$ cat config.mk
export PLATFORM = ihp-sg13g2
export DESIGN_NAME = branch_resolve_ctrl_flat
export DESIGN_NICKNAME = d
export VERILOG_FILES = /design/src/rtl/branch_resolve_ctrl_if.sv /design/src/rtl/branch_resolve_ctrl.sv /design/src/flat_wrapper.sv
export SDC_FILE = /design/constraint.sdc
export NUM_CORES = 1
export LEC_CHECK = 0
export ABC_AREA = 1
export BUFFER_PORTS_ARGS = -buffer_cell sg13g2_buf_2
export CAP_MARGIN = 30
export CORE_MARGIN = 17
export CORE_UTILIZATION = 51
export DETAILED_ROUTE_END_ITERATION = 12
export GPL_TIMING_DRIVEN = 0
export PLACE_DENSITY = 0.75
export SLEW_MARGIN = 40
export SYNTH_ARGS = -nofsm -noshare
export SYNTH_HDL_FRONTEND = slang
export SYNTH_SLANG_ARGS = --single-unit
$ cat constraint.sdc
create_clock -name clk -period 7.9 [get_ports clk]
set_input_delay 0.79 -clock clk [delete_from_list [all_inputs] [get_ports clk]]
set_output_delay 0.79 -clock clk [all_outputs]
set_load 0.005 [all_outputs]
$ cat src/rtl/branch_resolve_ctrl_if.sv
// -----------------------------------------------------------------------------
// branch_resolve_ctrl_if
//   Request/response bundle between the issue logic and the branch resolution
//   controller.
//
//   Request channel (valid/ready):
//     br_valid, br_ready, br_pc, br_imm, br_funct3, br_rs1, br_rs2, br_pred
//   Response channel (valid/ready):
//     res_valid, res_ready, res_taken, res_mispredict, res_redirect_pc,
//     res_illegal
//
//   master : the side that issues branches and consumes resolutions
//   slave  : the resolution controller
// -----------------------------------------------------------------------------
interface branch_resolve_ctrl_if;

  // Request channel
  logic        br_valid;
  logic        br_ready;
  logic [31:0] br_pc;
  logic [31:0] br_imm;
  logic [2:0]  br_funct3;
  logic [31:0] br_rs1;
  logic [31:0] br_rs2;
  logic        br_pred;

  // Response channel
  logic        res_valid;
  logic        res_ready;
  logic        res_taken;
  logic        res_mispredict;
  logic [31:0] res_redirect_pc;
  logic        res_illegal;

  modport master (
    output br_valid, br_pc, br_imm, br_funct3, br_rs1, br_rs2, br_pred,
    input  br_ready,
    input  res_valid, res_taken, res_mispredict, res_redirect_pc, res_illegal,
    output res_ready
  );

  modport slave (
    input  br_valid, br_pc, br_imm, br_funct3, br_rs1, br_rs2, br_pred,
    output br_ready,
    output res_valid, res_taken, res_mispredict, res_redirect_pc, res_illegal,
    input  res_ready
  );

endinterface : branch_resolve_ctrl_if

$ cat src/rtl/branch_resolve_ctrl.sv
// -----------------------------------------------------------------------------
// branch_resolve_ctrl
//   Resolves one conditional branch at a time for the MinCPU core and owns the
//   2-bit saturating branch history table (BHT) used by fetch.
//
//   Flow: IDLE accepts a request and registers its operands, EVAL computes the
//   condition and target from those registers (so no br_* input reaches a
//   res_* output combinationally), RESP holds the result until it is taken.
//   The BHT is trained and the performance counters are bumped only on the
//   response handshake, so a flushed branch leaves no trace.
//
//   Ports:
//     clk, rst_n        clock, asynchronous active-low reset
//     flush             synchronous abort of any in-flight branch
//     bus (slave)       request / response handshake bundle
//     lookup_pc         fetch PC to predict
//     lookup_taken      MSB of the BHT counter selected by lookup_pc
//     branch_count      resolved branches (wraps)
//     mispredict_count  resolved mispredicts (wraps)
// -----------------------------------------------------------------------------
module branch_resolve_ctrl #(
  parameter int BHT_ENTRIES = 64,
  parameter int CNT_W       = 32
) (
  input  logic                  clk,
  input  logic                  rst_n,
  input  logic                  flush,
  branch_resolve_ctrl_if.slave  bus,
  input  logic [31:0]           lookup_pc,
  output logic                  lookup_taken,
  output logic [CNT_W-1:0]      branch_count,
  output logic [CNT_W-1:0]      mispredict_count
);

  localparam int IDX_W = $clog2(BHT_ENTRIES);

  typedef enum logic [1:0] {
    IDLE = 2'd0,
    EVAL = 2'd1,
    RESP = 2'd2
  } state_e;

  // RISC-V branch funct3 encodings
  localparam logic [2:0] F3_BEQ  = 3'b000;
  localparam logic [2:0] F3_BNE  = 3'b001;
  localparam logic [2:0] F3_BLT  = 3'b100;
  localparam logic [2:0] F3_BGE  = 3'b101;
  localparam logic [2:0] F3_BLTU = 3'b110;
  localparam logic [2:0] F3_BGEU = 3'b111;

  state_e state;

  // Captured request
  logic [31:0] pc_q;
  logic [31:0] imm_q;
  logic [2:0]  funct3_q;
  logic [31:0] rs1_q;
  logic [31:0] rs2_q;
  logic        pred_q;

  // Registered result
  logic        res_valid_q;
  logic        taken_q;
  logic        mispredict_q;
  logic        illegal_q;
  logic [31:0] redirect_q;

  logic [CNT_W-1:0] branch_count_q;
  logic [CNT_W-1:0] mispredict_count_q;

  logic [1:0] bht [BHT_ENTRIES];

  // ---------------------------------------------------------------------------
  // Condition evaluation from the captured operands
  // ---------------------------------------------------------------------------
  logic        eval_taken;
  logic        eval_illegal;
  logic [31:0] eval_target;

  always_comb begin
    // NOTE: every variable gets a default before the case so a missing arm
    // can never infer a latch.
    eval_taken   = 1'b0;
    eval_illegal = 1'b0;
    case (funct3_q)
      F3_BEQ:  eval_taken = (rs1_q == rs2_q);
      F3_BNE:  eval_taken = (rs1_q != rs2_q);
      F3_BLT:  eval_taken = ($signed(rs1_q) <  $signed(rs2_q));
      F3_BGE:  eval_taken = ($signed(rs1_q) >= $signed(rs2_q));
      F3_BLTU: eval_taken = (rs1_q <  rs2_q);
      F3_BGEU: eval_taken = (rs1_q >= rs2_q);
      // 010 / 011 are not branches: report illegal, resolve as not taken
      default: eval_illegal = 1'b1;
    endcase
    // 32-bit adds wrap naturally modulo 2^32
    eval_target = eval_taken ? (pc_q + imm_q) : (pc_q + 32'd4);
  end

  // ---------------------------------------------------------------------------
  // Handshake qualifiers (flush wins over both)
  // ---------------------------------------------------------------------------
  logic res_fire;
  logic bht_train;

  assign res_fire  = res_valid_q && bus.res_ready && !flush;
  assign bht_train = res_fire && !illegal_q;

  // ---------------------------------------------------------------------------
  // Control FSM, operand capture, result registers and counters
  // ---------------------------------------------------------------------------
  always_ff @(posedge clk or negedge rst_n) begin
    // NOTE: sequential state uses non-blocking assignments only, so every
    // register samples the pre-edge values regardless of statement order.
    if (!rst_n) begin
      state              <= IDLE;
      pc_q               <= '0;
      imm_q              <= '0;
      funct3_q           <= '0;
      rs1_q              <= '0;
      rs2_q              <= '0;
      pred_q             <= 1'b0;
      res_valid_q        <= 1'b0;
      taken_q            <= 1'b0;
      mispredict_q       <= 1'b0;
      illegal_q          <= 1'b0;
      redirect_q         <= '0;
      branch_count_q     <= '0;
      mispredict_count_q <= '0;
    end else if (flush) begin
      state       <= IDLE;
      res_valid_q <= 1'b0;
    end else begin
      case (state)
        IDLE: begin
          if (bus.br_valid) begin
            pc_q     <= bus.br_pc;
            imm_q    <= bus.br_imm;
            funct3_q <= bus.br_funct3;
            rs1_q    <= bus.br_rs1;
            rs2_q    <= bus.br_rs2;
            pred_q   <= bus.br_pred;
            state    <= EVAL;
          end
        end

        EVAL: begin
          taken_q      <= eval_taken;
          mispredict_q <= (eval_taken != pred_q);
          illegal_q    <= eval_illegal;
          redirect_q   <= eval_target;
          res_valid_q  <= 1'b1;
          state        <= RESP;
        end

        RESP: begin
          if (res_fire) begin
            res_valid_q    <= 1'b0;
            state          <= IDLE;
            branch_count_q <= branch_count_q + CNT_W'(1);
            if (mispredict_q) begin
              mispredict_count_q <= mispredict_count_q + CNT_W'(1);
            end
          end
        end

        default: state <= IDLE;
      endcase
    end
  end

  // ---------------------------------------------------------------------------
  // Branch history table
  // ---------------------------------------------------------------------------
  logic [IDX_W-1:0] train_idx;
  logic [IDX_W-1:0] lookup_idx;
  logic [1:0]       train_cur;
  logic [1:0]       train_next;

  assign train_idx  = pc_q[IDX_W+1:2];
  assign lookup_idx = lookup_pc[IDX_W+1:2];
  assign train_cur  = bht[train_idx];

  always_comb begin
    train_next = train_cur;
    if (taken_q) begin
      if (train_cur != 2'b11) train_next = train_cur + 2'd1;
    end else begin
      if (train_cur != 2'b00) train_next = train_cur - 2'd1;
    end
  end

  always_ff @(posedge clk or negedge rst_n) begin
    // NOTE: the table is built from flops, not a RAM macro, because every
    // entry must come out of reset as weakly not-taken.
    if (!rst_n) begin
      for (int i = 0; i < BHT_ENTRIES; i++) begin
        bht[i] <= 2'b01;
      end
    end else if (bht_train) begin
      bht[train_idx] <= train_next;
    end
  end

  // Read of the current contents: a same-cycle write is seen next cycle.
  assign lookup_taken = bht[lookup_idx][1];

  // Only the index bits of the fetch PC select an entry.
  logic unused_lookup_bits;
  assign unused_lookup_bits = ^{lookup_pc[31:IDX_W+2], lookup_pc[1:0]};

  // ---------------------------------------------------------------------------
  // Outputs
  // ---------------------------------------------------------------------------
  assign bus.br_ready        = (state == IDLE);
  assign bus.res_valid       = res_valid_q;
  assign bus.res_taken       = taken_q;
  assign bus.res_mispredict  = mispredict_q;
  assign bus.res_redirect_pc = redirect_q;
  assign bus.res_illegal     = illegal_q;
  assign branch_count        = branch_count_q;
  assign mispredict_count    = mispredict_count_q;

endmodule : branch_resolve_ctrl
$ cat src/flat_wrapper.sv
// flat-port wrapper written by rule: the top's interface ports become plain ports
module branch_resolve_ctrl_flat 
#(
  parameter int BHT_ENTRIES = 64,
  parameter int CNT_W       = 32
)
  (clk, rst_n, flush, lookup_pc, lookup_taken, branch_count, mispredict_count, bus_br_valid, bus_br_pc, bus_br_imm, bus_br_funct3, bus_br_rs1, bus_br_rs2, bus_br_pred, bus_br_ready, bus_res_valid, bus_res_taken, bus_res_mispredict, bus_res_redirect_pc, bus_res_illegal, bus_res_ready);
  branch_resolve_ctrl_if bus_i ();
  input  logic clk;
  input  logic rst_n;
  input  logic flush;
  input  logic [31:0] lookup_pc;
  output logic lookup_taken;
  output logic [CNT_W-1:0] branch_count;
  output logic [CNT_W-1:0] mispredict_count;
  input wire logic [$bits(bus_i.br_valid)-1:0] bus_br_valid;
  input wire logic [$bits(bus_i.br_pc)-1:0] bus_br_pc;
  input wire logic [$bits(bus_i.br_imm)-1:0] bus_br_imm;
  input wire logic [$bits(bus_i.br_funct3)-1:0] bus_br_funct3;
  input wire logic [$bits(bus_i.br_rs1)-1:0] bus_br_rs1;
  input wire logic [$bits(bus_i.br_rs2)-1:0] bus_br_rs2;
  input wire logic [$bits(bus_i.br_pred)-1:0] bus_br_pred;
  output wire logic [$bits(bus_i.br_ready)-1:0] bus_br_ready;
  output wire logic [$bits(bus_i.res_valid)-1:0] bus_res_valid;
  output wire logic [$bits(bus_i.res_taken)-1:0] bus_res_taken;
  output wire logic [$bits(bus_i.res_mispredict)-1:0] bus_res_mispredict;
  output wire logic [$bits(bus_i.res_redirect_pc)-1:0] bus_res_redirect_pc;
  output wire logic [$bits(bus_i.res_illegal)-1:0] bus_res_illegal;
  input wire logic [$bits(bus_i.res_ready)-1:0] bus_res_ready;
  assign bus_i.br_valid = bus_br_valid;
  assign bus_i.br_pc = bus_br_pc;
  assign bus_i.br_imm = bus_br_imm;
  assign bus_i.br_funct3 = bus_br_funct3;
  assign bus_i.br_rs1 = bus_br_rs1;
  assign bus_i.br_rs2 = bus_br_rs2;
  assign bus_i.br_pred = bus_br_pred;
  assign bus_br_ready = bus_i.br_ready;
  assign bus_res_valid = bus_i.res_valid;
  assign bus_res_taken = bus_i.res_taken;
  assign bus_res_mispredict = bus_i.res_mispredict;
  assign bus_res_redirect_pc = bus_i.res_redirect_pc;
  assign bus_res_illegal = bus_i.res_illegal;
  assign bus_i.res_ready = bus_res_ready;
  branch_resolve_ctrl #(.BHT_ENTRIES(BHT_ENTRIES), .CNT_W(CNT_W)) u_core (.clk(clk), .rst_n(rst_n), .flush(flush), .bus(bus_i), .lookup_pc(lookup_pc), .lookup_taken(lookup_taken), .branch_count(branch_count), .mispredict_count(mispredict_count));
endmodule
Word level (Yosys, flattened, before mapping) --
Cells that the tools add are included.
Storage, ports and cells: bits in registers 362, output and inout port bits 102
Operators by class: $add $sub $neg 6, order comparisons 7, equal/unequal tests 13, muxes and demuxes 22, bitwise gates (word level) 3, reduce and logical (&&, ||, !) cells 17
Operator list (number):
- 128-bit bitwise mux | 1
- 32-bit by 1-bit adder with 32-bit output, second input constant | 2
- 32-bit >= comparator | 2
- 32-bit < comparator | 2
- 32-bit by 3-bit adder with 32-bit output, second input constant | 1
- 32-bit adder | 1
- 32-bit equality test | 1
- 32-bit 2-to-1 mux | 1
- 32-bit inequality test | 1
- 2-bit binary-select mux with 6-bit select | 2
- 2-bit 2-to-1 mux | 11
- 7-bit >= comparator, second input constant | 2
- 6-bit inverter with 7-bit output | 2
- 2-bit demux with 6-bit select | 1
- 3-bit equality test, second input constant | 4
- 7-bit by 1-bit < comparator with 1-bit output, second input constant | 1
- 1-bit one-hot mux with 6 select lines | 1
- 2-bit one-hot mux with 3 select lines | 1
- 2-bit AND reduction | 3
- 3-bit AND reduction | 2
- 6-bit OR reduction | 1
- 1-bit logical AND | 4
- 4-bit AND reduction | 1
- 3-bit by 1-bit equality test with 1-bit output, second input constant | 1
- 16 further kinds | 19

Depth between registers and ports, before layout --
Gate-level depths: netlist (run 1).
depth in word-level cells 8, depth in mapped cells 43

Worst setup path after synthesis (run 1) --
OpenSTA, ideal clock, no wires.
path type input -> register, start point input bus_res_ready, end point register u_core.branch_count_q[31] (netlist: u_core.branch_count[31]), library setup time 0.122 ns, arrival time 3.450 ns, slack 4.328 ns, stages 34, cells stage by stage nand2_2 > nand2b_2 > nor2_2 > nand2_2 > nor2b_2 > nand2_1 > nor2b_2 > nand2_1 > nor2b_2 > nand2_1 > nor2b_1 > and2_1 > nand2_1 > nor2b_2 > nand2_1 > nor2b_2 > nand2_2 > nor2b_2 > nand2_1 > nor2b_2 > nand2_2 > nor2b_2 > nand2_1 > nor2b_2 > nand2_2 > nor2b_2 > nand2_1 > nor2b_2 > nand2_2 > nor2b_2 > nand2_1 > nor2b_2 > nand3_1 > xnor2_1
RTL lines:
- start: declaration | line flat_wrapper.sv:29 | input wire logic [$bits(bus_i.res_ready)-1:0] bus_res_ready;
- end signal: assignment | line branch_resolve_ctrl.sv:159 | branch_count_q <= branch_count_q + CNT_W'(1);
- end: declaration | line branch_resolve_ctrl.sv:68 | logic [CNT_W-1:0] branch_count_q;

==> results of run 1 <==
-- cells in the mapped netlist, drive strengths merged, types with 25 or more instances --
cell type  number  area [um2]
nor2          426        3170
dfrbpq        362       17700
a21oi         289        2620
nand2         273        2040
inv           264        1490
buf           100         807
o21ai          83         753
nand3          78         708
a22oi          63         683
mux2           62        1120
xnor2          54         784
nor3           29         321
xor2           29         421
nor2b          28         305
nand2b         25         238
-- logic make-up (layout without fill, tap and decap cells) --
family | Yosys count | in the layout | share of synthesized area (%)
compound gates | 451 | 451 | 12.6
xor+xnor | 83 | 83 | 3.55
buf+inv | 364 | 799 | 6.76
flops | 362 | 362 | 52.2
mux | 62 | 62 | 3.31
simple gates | 910 | 910 | 21.6
-- sequential cells by signal (all words and copies together) (netlist names) --
| signal | flops |
|---|---|
| u_core.bht | 128 |
| u_core.bus.res_mispredict | 1 |
| u_core.state | 2 |
| u_core.pc_q | 32 |
| u_core.bus.res_redirect_pc | 32 |
| u_core.imm_q | 32 |
| u_core.bus.res_taken | 1 |
| u_core.pred_q | 1 |
| u_core.bus.res_illegal | 1 |
| u_core.funct3_q | 3 |
| u_core.bus.res_valid | 1 |
| u_core.branch_count | 32 |
| u_core.rs2_q | 32 |
| u_core.rs1_q | 32 |
| u_core.mispredict_count | 32 |
-- per-layer routing --
layer	global-route usage (%)	share of wire, %	up-vias
Metal5	0	0.089	-
Metal2	28.6	48	7942
Metal3	20.0	46	678
Metal4	0.895	6.1	8
Metal1	-	-	8427
-- power groups by stage --
stage	logic (mW)	clock network, mW	registers (mW)
floorplan	0.620	0	2.90
global placement	0.941	0	2.97
detailed placement	1.03	0	2.94
CTS	1.03	1.52	2.92
global route	1.15	1.58	2.95
finish	1.04	1.51	2.92
-- critical path: cells and delay by family --
family | cells | cell delay [ns]
and+or+nand+nor | 25 | 2.76
buffers and inverters | 8 | 0.39
xor gates and xnor gates | 1 | 0.10
-- through the flow --
stage	total power [mW]	util (%)	setup WS (ns)	hold slack [ns]
4_1_cts	5.47	60.6	4.06	0.283
6_report	5.48	60.6	4.05	0.278
3_3_place_gp	3.91	55.4	2.58	0.266
5_1_grt	5.67	60.6	3.68	0.294
3_5_place_dp	3.97	56.9	3.71	0.274
2_1_floorplan	3.52	-	4.33	0.264
-- worst min path at each step --
stage / end / cells past startpoint / slack (ns) / from
global route: u_core.mispredict_count[31] / 1 / 0.29 / u_core.mispredict_count[31]
global placement: u_core.mispredict_count[31] / 1 / 0.27 / u_core.mispredict_count[31]
finish: u_core.mispredict_count[31] / 1 / 0.28 / u_core.mispredict_count[31]
detailed placement: u_core.branch_count[31] / 1 / 0.27 / u_core.branch_count[31]
CTS: u_core.mispredict_count[31] / 1 / 0.28 / u_core.mispredict_count[31]
floorplan: u_core.mispredict_count[31] / 1 / 0.26 / u_core.mispredict_count[31]
-- final cells by class --
class,instances,area [um2]
clock buffers,58,2430
multi-input cells,1506,13900
flip-flops and latches,362,17700
inverters,264,1490
fillers,3358,25700
plain buffers,100,807
repair buffers,377,3170
-- cells in the final DEF, fill, tap and decap left out, types with 15 or more instances in the layout --
| cell | synthesis | final |
|---|---|---|
| nand2_2 | 17 | 17 |
| inv_2 | 17 | 17 |
| mux2_1 | 62 | 62 |
| nor2_1 | 405 | 405 |
| nor4_1 | 21 | 21 |
| nand4_1 | 15 | 15 |
| o21ai_1 | 83 | 83 |
| nand3_1 | 78 | 78 |
| nand2b_1 | 23 | 23 |
| buf_1 | 93 | 230 |
| xor2_1 | 29 | 29 |
| a22oi_1 | 63 | 63 |
| nor3_1 | 21 | 21 |
| nor2_2 | 21 | 21 |
| inv_1 | 243 | 243 |
| nand2_1 | 256 | 256 |
| dfrbpq_1 | 362 | 362 |
| buf_2 | 1 | 241 |
| buf_16 | 0 | 49 |
| a21oi_1 | 289 | 289 |
| xnor2_1 | 54 | 54 |
==> results.toml, run 1 <==
[setup_path]
endpoint_kind = "flip-flop"
arrival_ns = 4.05
required_ns = 8.10
critical_path_class = "primary input to flip-flop"
setup.worst_path.start_class = "primary input"
max_stage_delay_ns = 0.18
r2r_cells = 33
r2r_setup_slack_ns = 4.33
cpMaxStageDelayCell = "nand3_1"
r2r_start = "u_core.bus.res_valid"
crit_path_max_fanout = 3
crit_start = "bus_res_ready"
reg2reg_to = "u_core.mispredict_count[29]"
endpoint = "u_core.mispredict_count[29]"

[sta]
period_needed_ns = 3.85
setup_tns_ns = 0
skew_ns = 0.0166
relSlewSlack_pct = 79.2
fmax_mhz = 260
slew_viol_final = 0
drv_fanout = 0
finalCritPeriodShare_pct = 48.8
hold_viol = 0
worst_pin_slew_ns = 0.521
rsz0062_at_grt = "false"
setup_violations = 0

[floorplan]
start_util_pct = 52.0
die_x_um = 292
dieArea_um2 = 85300
die-height_um = 292
ioPinCount = 271
well_tap_count = 0
std_cell_rows = 67
core-area_um2 = 65300

[cells_and_area]
final_cells = 2667
final_nets = 2835
drive_above_1_share_pct = 14.5
final_cell_area_um2 = 39600
syn_to_final_growth_pct = 16.5
diodes = 0

[grt]
grt_max_degree = 9
grt.total_usage_pct = 12.1
grt_overflow = 0
antenna_found_initial = 0
grt_pass1_wl_mm = 121
grt_pass1_vias = 16800

[logic_synthesis]
synth_fp_nets = 2401
synth-warning-count = 1
ys.flop_type = "dfrbpq_1"
synthCells = 2232
synth_area_per_cell_um2 = 15.2
netlist_area_um2 = 34000
ys_seq_area_share_pct = 52.2
synth_cell_types = 33
ys_seq_elements = 362

[detailed_routing]
wire_per_inst_um = 30.5
wirelength_metal2_mm = 39.2
wl_metal3_mm = 37.1
wl_metal4_mm = 4.94
final_antenna_net_count = 0
drc = 0
wirelength_mm = 81.3
dr.first_iter.drc_count = 1288
num_vias = 17100
firstDrtPassIters = 5
vias_per_cell = 6.39

[cts]
cts_sinks = 362
numCtsBuffers = 55
cts_tree = "built"
cts_hold_buffers = 0
htreeDepth = 3
path_clk_slew_ns = 0.03
cts_resized = 0
postCtsSetupBuffers = 0
clockBufferDepth = 3
clk_latency_ns = 0.34
cts_root_buffer = "buf_8"

[power_and_ir_drop]
swShare_pct = 23.9
p_switching_mw = 1.31
power_frac_seq_pct = 53.4
leakage_nw = 1860
internal_power_mw = 4.17
p_clk_share_pct = 27.6
powerDensity_nw_per_um2 = 138
peakVddDrop_uv = 2140
comb_power_share_pct = 19.0

[placed_design]
gp_congestion = 0.584
post-dp-hpwl_mm = 64.4
dpl_cell_area_um2 = 37100
io_buffers = 240
dp_cells = 2609

[worst_hold_path]
hold_path_class = "flip-flop to flip-flop"

[job]
maxCapViolCount = 0

[outcome]
status = "finished clean"
No activity file was read; power rests on OpenSTA's default activity.
==> inputs of run 2 (changes only) <==
--- a/config.mk
+++ b/config.mk
@@ -12,7 +12,7 @@
 export CORE_UTILIZATION = 51
 export DETAILED_ROUTE_END_ITERATION = 12
 export GPL_TIMING_DRIVEN = 0
-export PLACE_DENSITY = 0.75
+export PLACE_DENSITY = 0.78
 export SLEW_MARGIN = 40
 export SYNTH_ARGS = -nofsm -noshare
 export SYNTH_HDL_FRONTEND = slang
==> constraint.sdc (replaced) <==
create_clock -name clk -period 3.5 [get_ports clk]
set_input_delay 0.35 -clock clk [delete_from_list [all_inputs] [get_ports clk]]
set_output_delay 0.35 -clock clk [all_outputs]
set_load 0.005 [all_outputs]
==> run 2 against run 1 <==
Net effect:
- power rose by 130%
- combinational power increased by 130%
- register-to-register slack worse by 4.1 ns
- wire length increased by 1.2%
- sequential cell count did not move
- clock-buffer cell count unchanged
- clock skew shrank 0.0042 ns
- largest cell class unchanged
==> results.toml, run 2 (synthesis results as in run 1) <==
[detailed_routing]
final_antenna_net_count = 0
wirelength_mm = 82.3
drc = 0
wire_per_inst_um = 30.5
num_vias = 17200
firstDrtPassIters = 4
dr.first_iter.drc_count = 1243
vias_per_cell = 6.40

[cells_and_area]
top_register = "u_core.bht"
final_cell_mix = "nor2_1 (404), dfrbpq_1 (361), a21oi_1 (289), buf_1 (254), nand2_1 (247)"
drive_above_1_share_pct = 15.0
final_cell_area_um2 = 39900
final_common_cell = "nor2_1"
syn_to_final_growth_pct = 17.3
final_nets = 2863
largest_reg_flops = 128
final_cells = 2695
diodes = 0

[grt]
grt_pass1_vias = 17000
antenna_found_initial = 0
grt_pass1_wl_mm = 122
grt_overflow = 0
grt_max_degree = 9
grt.total_usage_pct = 12.3

[floorplan]
die-height_um = 292
die_x_um = 292
start_util_pct = 52.0
std_cell_rows = 67
core-area_um2 = 65300
ioPinCount = 271
well_tap_count = 0
dieArea_um2 = 85300

[sta]
relSlewSlack_pct = 81.2
finalWorstSetupSlack_ns = 0.184
hold_viol = 0
fmax_mhz = 302
finalCritPeriodShare_pct = 94.7
setup_violations = 0
drv_fanout = 0
hold_slack_ns = 0.191
skew_ns = 0.0124
worst_pin_slew_ns = 0.472
slew_viol_final = 0
period_needed_ns = 3.32

[cts]
path_clk_slew_ns = 0.03
clk_latency_ns = 0.34
cts_sinks = 362
numCtsBuffers = 55
cts_tree = "built"
clockBufferDepth = 3
htreeDepth = 3
cts_root_buffer = "buf_8"

[placed_design]
pre_cts_slack_ns = -0.190
post-dp-hpwl_mm = 64.2
gp_congestion = 0.572
dp_cells = 2608
dpl_cell_area_um2 = 37100
io_buffers = 240

[outcome]
status = "finished clean"

[power_and_ir_drop]
leakage_nw = 1840
powerDensity_nw_per_um2 = 312
peakVddDrop_uv = 8840

[setup_path]
arrival_ns = 3.53
required_ns = 3.71
critical_path_class = "flip-flop to flip-flop"
endpoint_kind = "flip-flop"
setup.worst_path.start_class = "flip-flop"
crit_top_cell = "nor2_2"
crit_path_max_fanout = 3
max_stage_delay_ns = 0.20
r2r_setup_slack_ns = 0.18
cpMaxStageDelayCell = "dfrbpq_1"

[job]
maxCapViolCount = 0

[worst_hold_path]
hold_path_class = "primary input to flip-flop"
-- run 2: cell count changes in the layout (fill, tap and decap cells not counted), moves of 3 or more --
| cell | before | now |
|---|---|---|
| nand2_2 | 17 | 26 |
| buf_1 | 230 | 254 |
| nand2_1 | 256 | 247 |
| buf_2 | 241 | 244 |
-- run 2: where the power goes --
group	switching, mW	total, mW	internal, mW
combinational	1.51	2.38	0.871
clock	1.23	3.44	2.21
sequential	0.277	6.61	6.33
-- run 2: metal layers --
metal   GRT usage, %  up-vias  routed length, um
Metal1             -     8488                  -
Metal2          30.0     8031              41300
Metal3          19.7      712              36200
Metal4         0.505       17               4690
Metal5             0        -                100
-- run 2: worst paths after layout --
kind / start / endpoint / depth (start not counted)
worst max-delay path: u_core.state[1] / u_core.mispredict_count[29] / 34
worst min-delay path: bus_br_rs2[18] / u_core.rs2_q[18] / 3
worst max register to register: u_core.state[1] / u_core.mispredict_count[29] / 34
worst min register to register: u_core.mispredict_count[31] / u_core.mispredict_count[31] / 1
max in group asynchronous: rst_n / u_core.bht[34] / 5
min in group asynchronous: rst_n / u_core.bht[59] / 3
-- run 2: repair_timing --
action / CTS / global route
setup buffers: 2 / 27
hold buffers: 0 / 0
gates resized for setup: 0 / 15
pin swaps: 1 / 22
endpoints found under the setup margin: 2 / 18
-- run 2: layout make-up --
type | instances | area, um2
buffer | 100 | 807
clock buffer | 58 | 2430
fill | 3334 | 25400
inverter | 264 | 1490
multi-input combinational | 1506 | 14000
sequential | 362 | 17700
timing repair buffer | 405 | 3400
-- run 2: through the flow --
stage | power (mW) | util (%) | TNS, ns
after detailed placement | 8.96 | 56.9 | -0.770
after CTS | 12.4 | 60.7 | 0
after global placement | 8.83 | 55.4 | -450.43
after floorplan | 7.94 | - | 0
after global routing | 12.8 | 61.0 | -0.147
final | 12.4 | 61.0 | 0
-- run 2: critical path: cells and delay by family, from the launching register on --
kind,cells,cell delay [ns]
flip-flops,1,0.20
buffers and inverters,8,0.39
AND/OR/NAND/NOR,25,2.52
XOR/XNOR,1,0.09
==> inputs of run 3 (changes only) <==
--- a/config.mk
+++ b/config.mk
@@ -5,14 +5,13 @@
 export SDC_FILE = /design/constraint.sdc
 export NUM_CORES = 1
 export LEC_CHECK = 0
-export ABC_AREA = 1
 export BUFFER_PORTS_ARGS = -buffer_cell sg13g2_buf_2
 export CAP_MARGIN = 30
 export CORE_MARGIN = 17
 export CORE_UTILIZATION = 51
 export DETAILED_ROUTE_END_ITERATION = 12
 export GPL_TIMING_DRIVEN = 0
-export PLACE_DENSITY = 0.78
+export PLACE_DENSITY = 0.77
 export SLEW_MARGIN = 40
 export SYNTH_ARGS = -nofsm -noshare
 export SYNTH_HDL_FRONTEND = slang
==> run 3 against run 2 <==
Net effect:
- non-clock buffer count is 87 higher
- final area is 3.7% higher
- global-route usage is 0.27 points lower
- synthesized cell count is 9.6% lower
- combinational power is 29% higher
- critical path type unchanged
==> results.toml, run 3 <==
[placed_design]
dp_cells = 2398
io_buffers = 240
pre_cts_slack_ns = -0.116
gp_congestion = 0.566
post-dp-hpwl_mm = 65.3

[cells_and_area]
multi_input_area_um2 = 15900
largest_reg_flops = 128
diodes = 0
utilization_pct = 60.0
final_cells = 2458
top_register = "u_core.bht"
final_common_cell = "dfrbpq_1"
syn_to_final_growth_pct = 16.0
final_cell_mix = "dfrbpq_1 (362), buf_1 (317), buf_2 (265), nand2_1 (231), mux2_1 (227)"
regArea_um2 = 17700
drive_above_1_share_pct = 14.1
final_nets = 2626
fillers = 3478

[cts]
htreeDepth = 3
cts_sinks = 362
numCtsBuffers = 55
clk_latency_ns = 0.34
cts_tree = "built"
clockBufferDepth = 3
path_clk_slew_ns = 0.03
cts_root_buffer = "buf_8"

[sta]
finalWorstSetupSlack_ns = 0.113
relSlewSlack_pct = 83.5
hold_viol = 0
skew_ns = 0.0119
drv_fanout = 0
fmax_mhz = 295
slew_viol_final = 0
rsz0062_at_grt = "false"
period_needed_ns = 3.39
setup_violations = 0
setup_tns_ns = 0
worst_pin_slew_ns = 0.414
finalCritPeriodShare_pct = 96.8

[detailed_routing]
num_vias = 16500
wirelength_mm = 83.7
firstDrtPassIters = 6
dr.first_iter.drc_count = 1118
wire_per_inst_um = 34.1
vias_per_cell = 6.71
drc = 0
final_antenna_net_count = 0

[setup_path]
r2r_start = "u_core.pc_q[2]"
crit_path_max_fanout = 8
crit_chain = "buf_4, buf_1, buf_1, buf_1, and3_1, buf_1, buf_1, buf_4, buf_1, buf_2, a22oi_1, nand4_1, nand3_1, a21oi_1, nor2_1, nand2_1, nand2_1, o21ai_1, buf_1, buf_2, buf_1, buf_1, mux2_1"
arrival_ns = 3.59
setup.worst_path.start_class = "flip-flop"
max_stage_delay_ns = 0.21
r2r_cells = 23
reg2reg_to = "u_core.bht[21]"
cpMaxStageDelayCell = "buf_1"
r2r_setup_slack_ns = 0.11
crit_top_cell = "buf_1"
endpoint_kind = "flip-flop"
critical_path_class = "flip-flop to flip-flop"
path_buf_inv = 13
required_ns = 3.71
cp_top_family = "buffers and inverters"

[grt]
grt.total_usage_pct = 12.0
grt_overflow = 0
antenna_found_initial = 0
grt_max_degree = 11
grt_pass1_wl_mm = 125
grt_pass1_vias = 16800

[logic_synthesis]
synth_top_cell_by_area = "dfrbpq_1"
synth_cell_types = 33
synthCells = 2017
ys_top_cells_by_count = "dfrbpq_1 (362), nand2_1 (231), mux2_1 (227)"
synth_top_area_share_pct = 49.8
ys_seq_area_share_pct = 49.8
yosysMostFrequentCell = "dfrbpq_1"
ys.flop_type = "dfrbpq_1"
netlist_area_um2 = 35600
synth_area_per_cell_um2 = 17.7
synth_fp_nets = 2186
synth-warning-count = 1
ys_seq_elements = 362
ys_top_cells_by_area = "dfrbpq_1 (50%), mux2_1 (12%), nand2_1 (4.7%)"

[worst_hold_path]
whs_path_depth = 2
holdPathEnd = "u_core.bus.res_valid"
hold_path_class = "primary input to flip-flop"
worstHoldStart = "flush"

[power_and_ir_drop]
powerDensity_nw_per_um2 = 316
total_power_mw = 13.1
leakage_nw = 2000
peakVddDrop_uv = 6490

[floorplan]
well_tap_count = 0
ioPinCount = 271
die_x_um = 298
dieArea_um2 = 89000
core-area_um2 = 68900
start_util_pct = 51.7
std_cell_rows = 69
die-height_um = 298

[job]
maxCapViolCount = 0

[outcome]
status = "finished clean"
run 3: cell types whose count changed after synthesis, sizes merged, moves of 22 or more:
cell and change:
nor2 -312, a21oi -233, inv -191, mux2 +165
buf +109, o21ai +101, nand2 -41, nand2b +37
xnor2 +34, nand3 -29, xor2 +28, mux4 +22
run 3: worst max path at each step:
stage / start / to / slack (ns) / cells past startpoint
after detailed placement: u_core.pc_q[2] / u_core.bht[27] / -0.12 / 23
after floorplan: flush / u_core.mispredict_count[31] / 0.90 / 16
final: u_core.pc_q[2] / u_core.bht[21] / 0.11 / 23
after global routing: u_core.pc_q[2] / u_core.bht[21] / 0.01 / 23
after CTS: u_core.pc_q[3] / u_core.bht[24] / 0.02 / 21
after global placement: rst_n / u_core.branch_count[20] / -1.48 / 1
run 3: power breakdown:
part,internal [mW],switching (mW)
registers,6.35,0.215
logic,1.25,1.83
clock network,2.21,1.22
run 3: cells by family (layout without fill, tap and decap cells):
| family | after synthesis | in the layout | synth area share [%] |
|---|---|---|---|
| buf+inv | 282 | 723 | 5.62 |
| simple gates | 660 | 660 | 16.0 |
| compound gates | 319 | 319 | 8.76 |
| xor+xnor | 145 | 145 | 5.91 |
| flops | 362 | 362 | 49.8 |
| mux | 249 | 249 | 13.9 |
run 3: area by class of cell:
class / count / share of cell area (%)
repair buffers: 383 / 7.85
multi-input cells: 1373 / 38.5
flip-flops and latches: 362 / 42.9
clock buffers: 58 / 5.89
plain buffers: 209 / 3.89
inverters: 73 / 0.962
run 3: metrics by stage:
| step | instance area (um2) | hold slack [ns] |
|---|---|---|
| floorplan | 35600 | 0.268 |
| global route | 41300 | 0.108 |
| global placement | 37800 | 0.269 |
| finish | 41300 | 0.163 |
| detailed placement | 38800 | 0.274 |
| CTS | 41300 | 0.119 |
run 3: what timing repair did:
item | CTS | global route
hold endpoints to repair | 0 | 0
hold buffers | 0 | 0
endpoints found under the setup margin | 91 | 110
setup buffers | 0 | 1
gates resized for setup | 3 | 11
pin swaps | 0 | 1
run 3: routing by layer:
layer | global-route usage, % | wire (um) | vias to the layer above | part of all wire (%)
Metal5 | 0 | 40 | - | 0.048
Metal4 | 0.946 | 4710 | 4 | 5.6
Metal3 | 19.8 | 38200 | 667 | 46
Metal2 | 28.1 | 40700 | 7747 | 49
Metal1 | - | - | 8068 | -
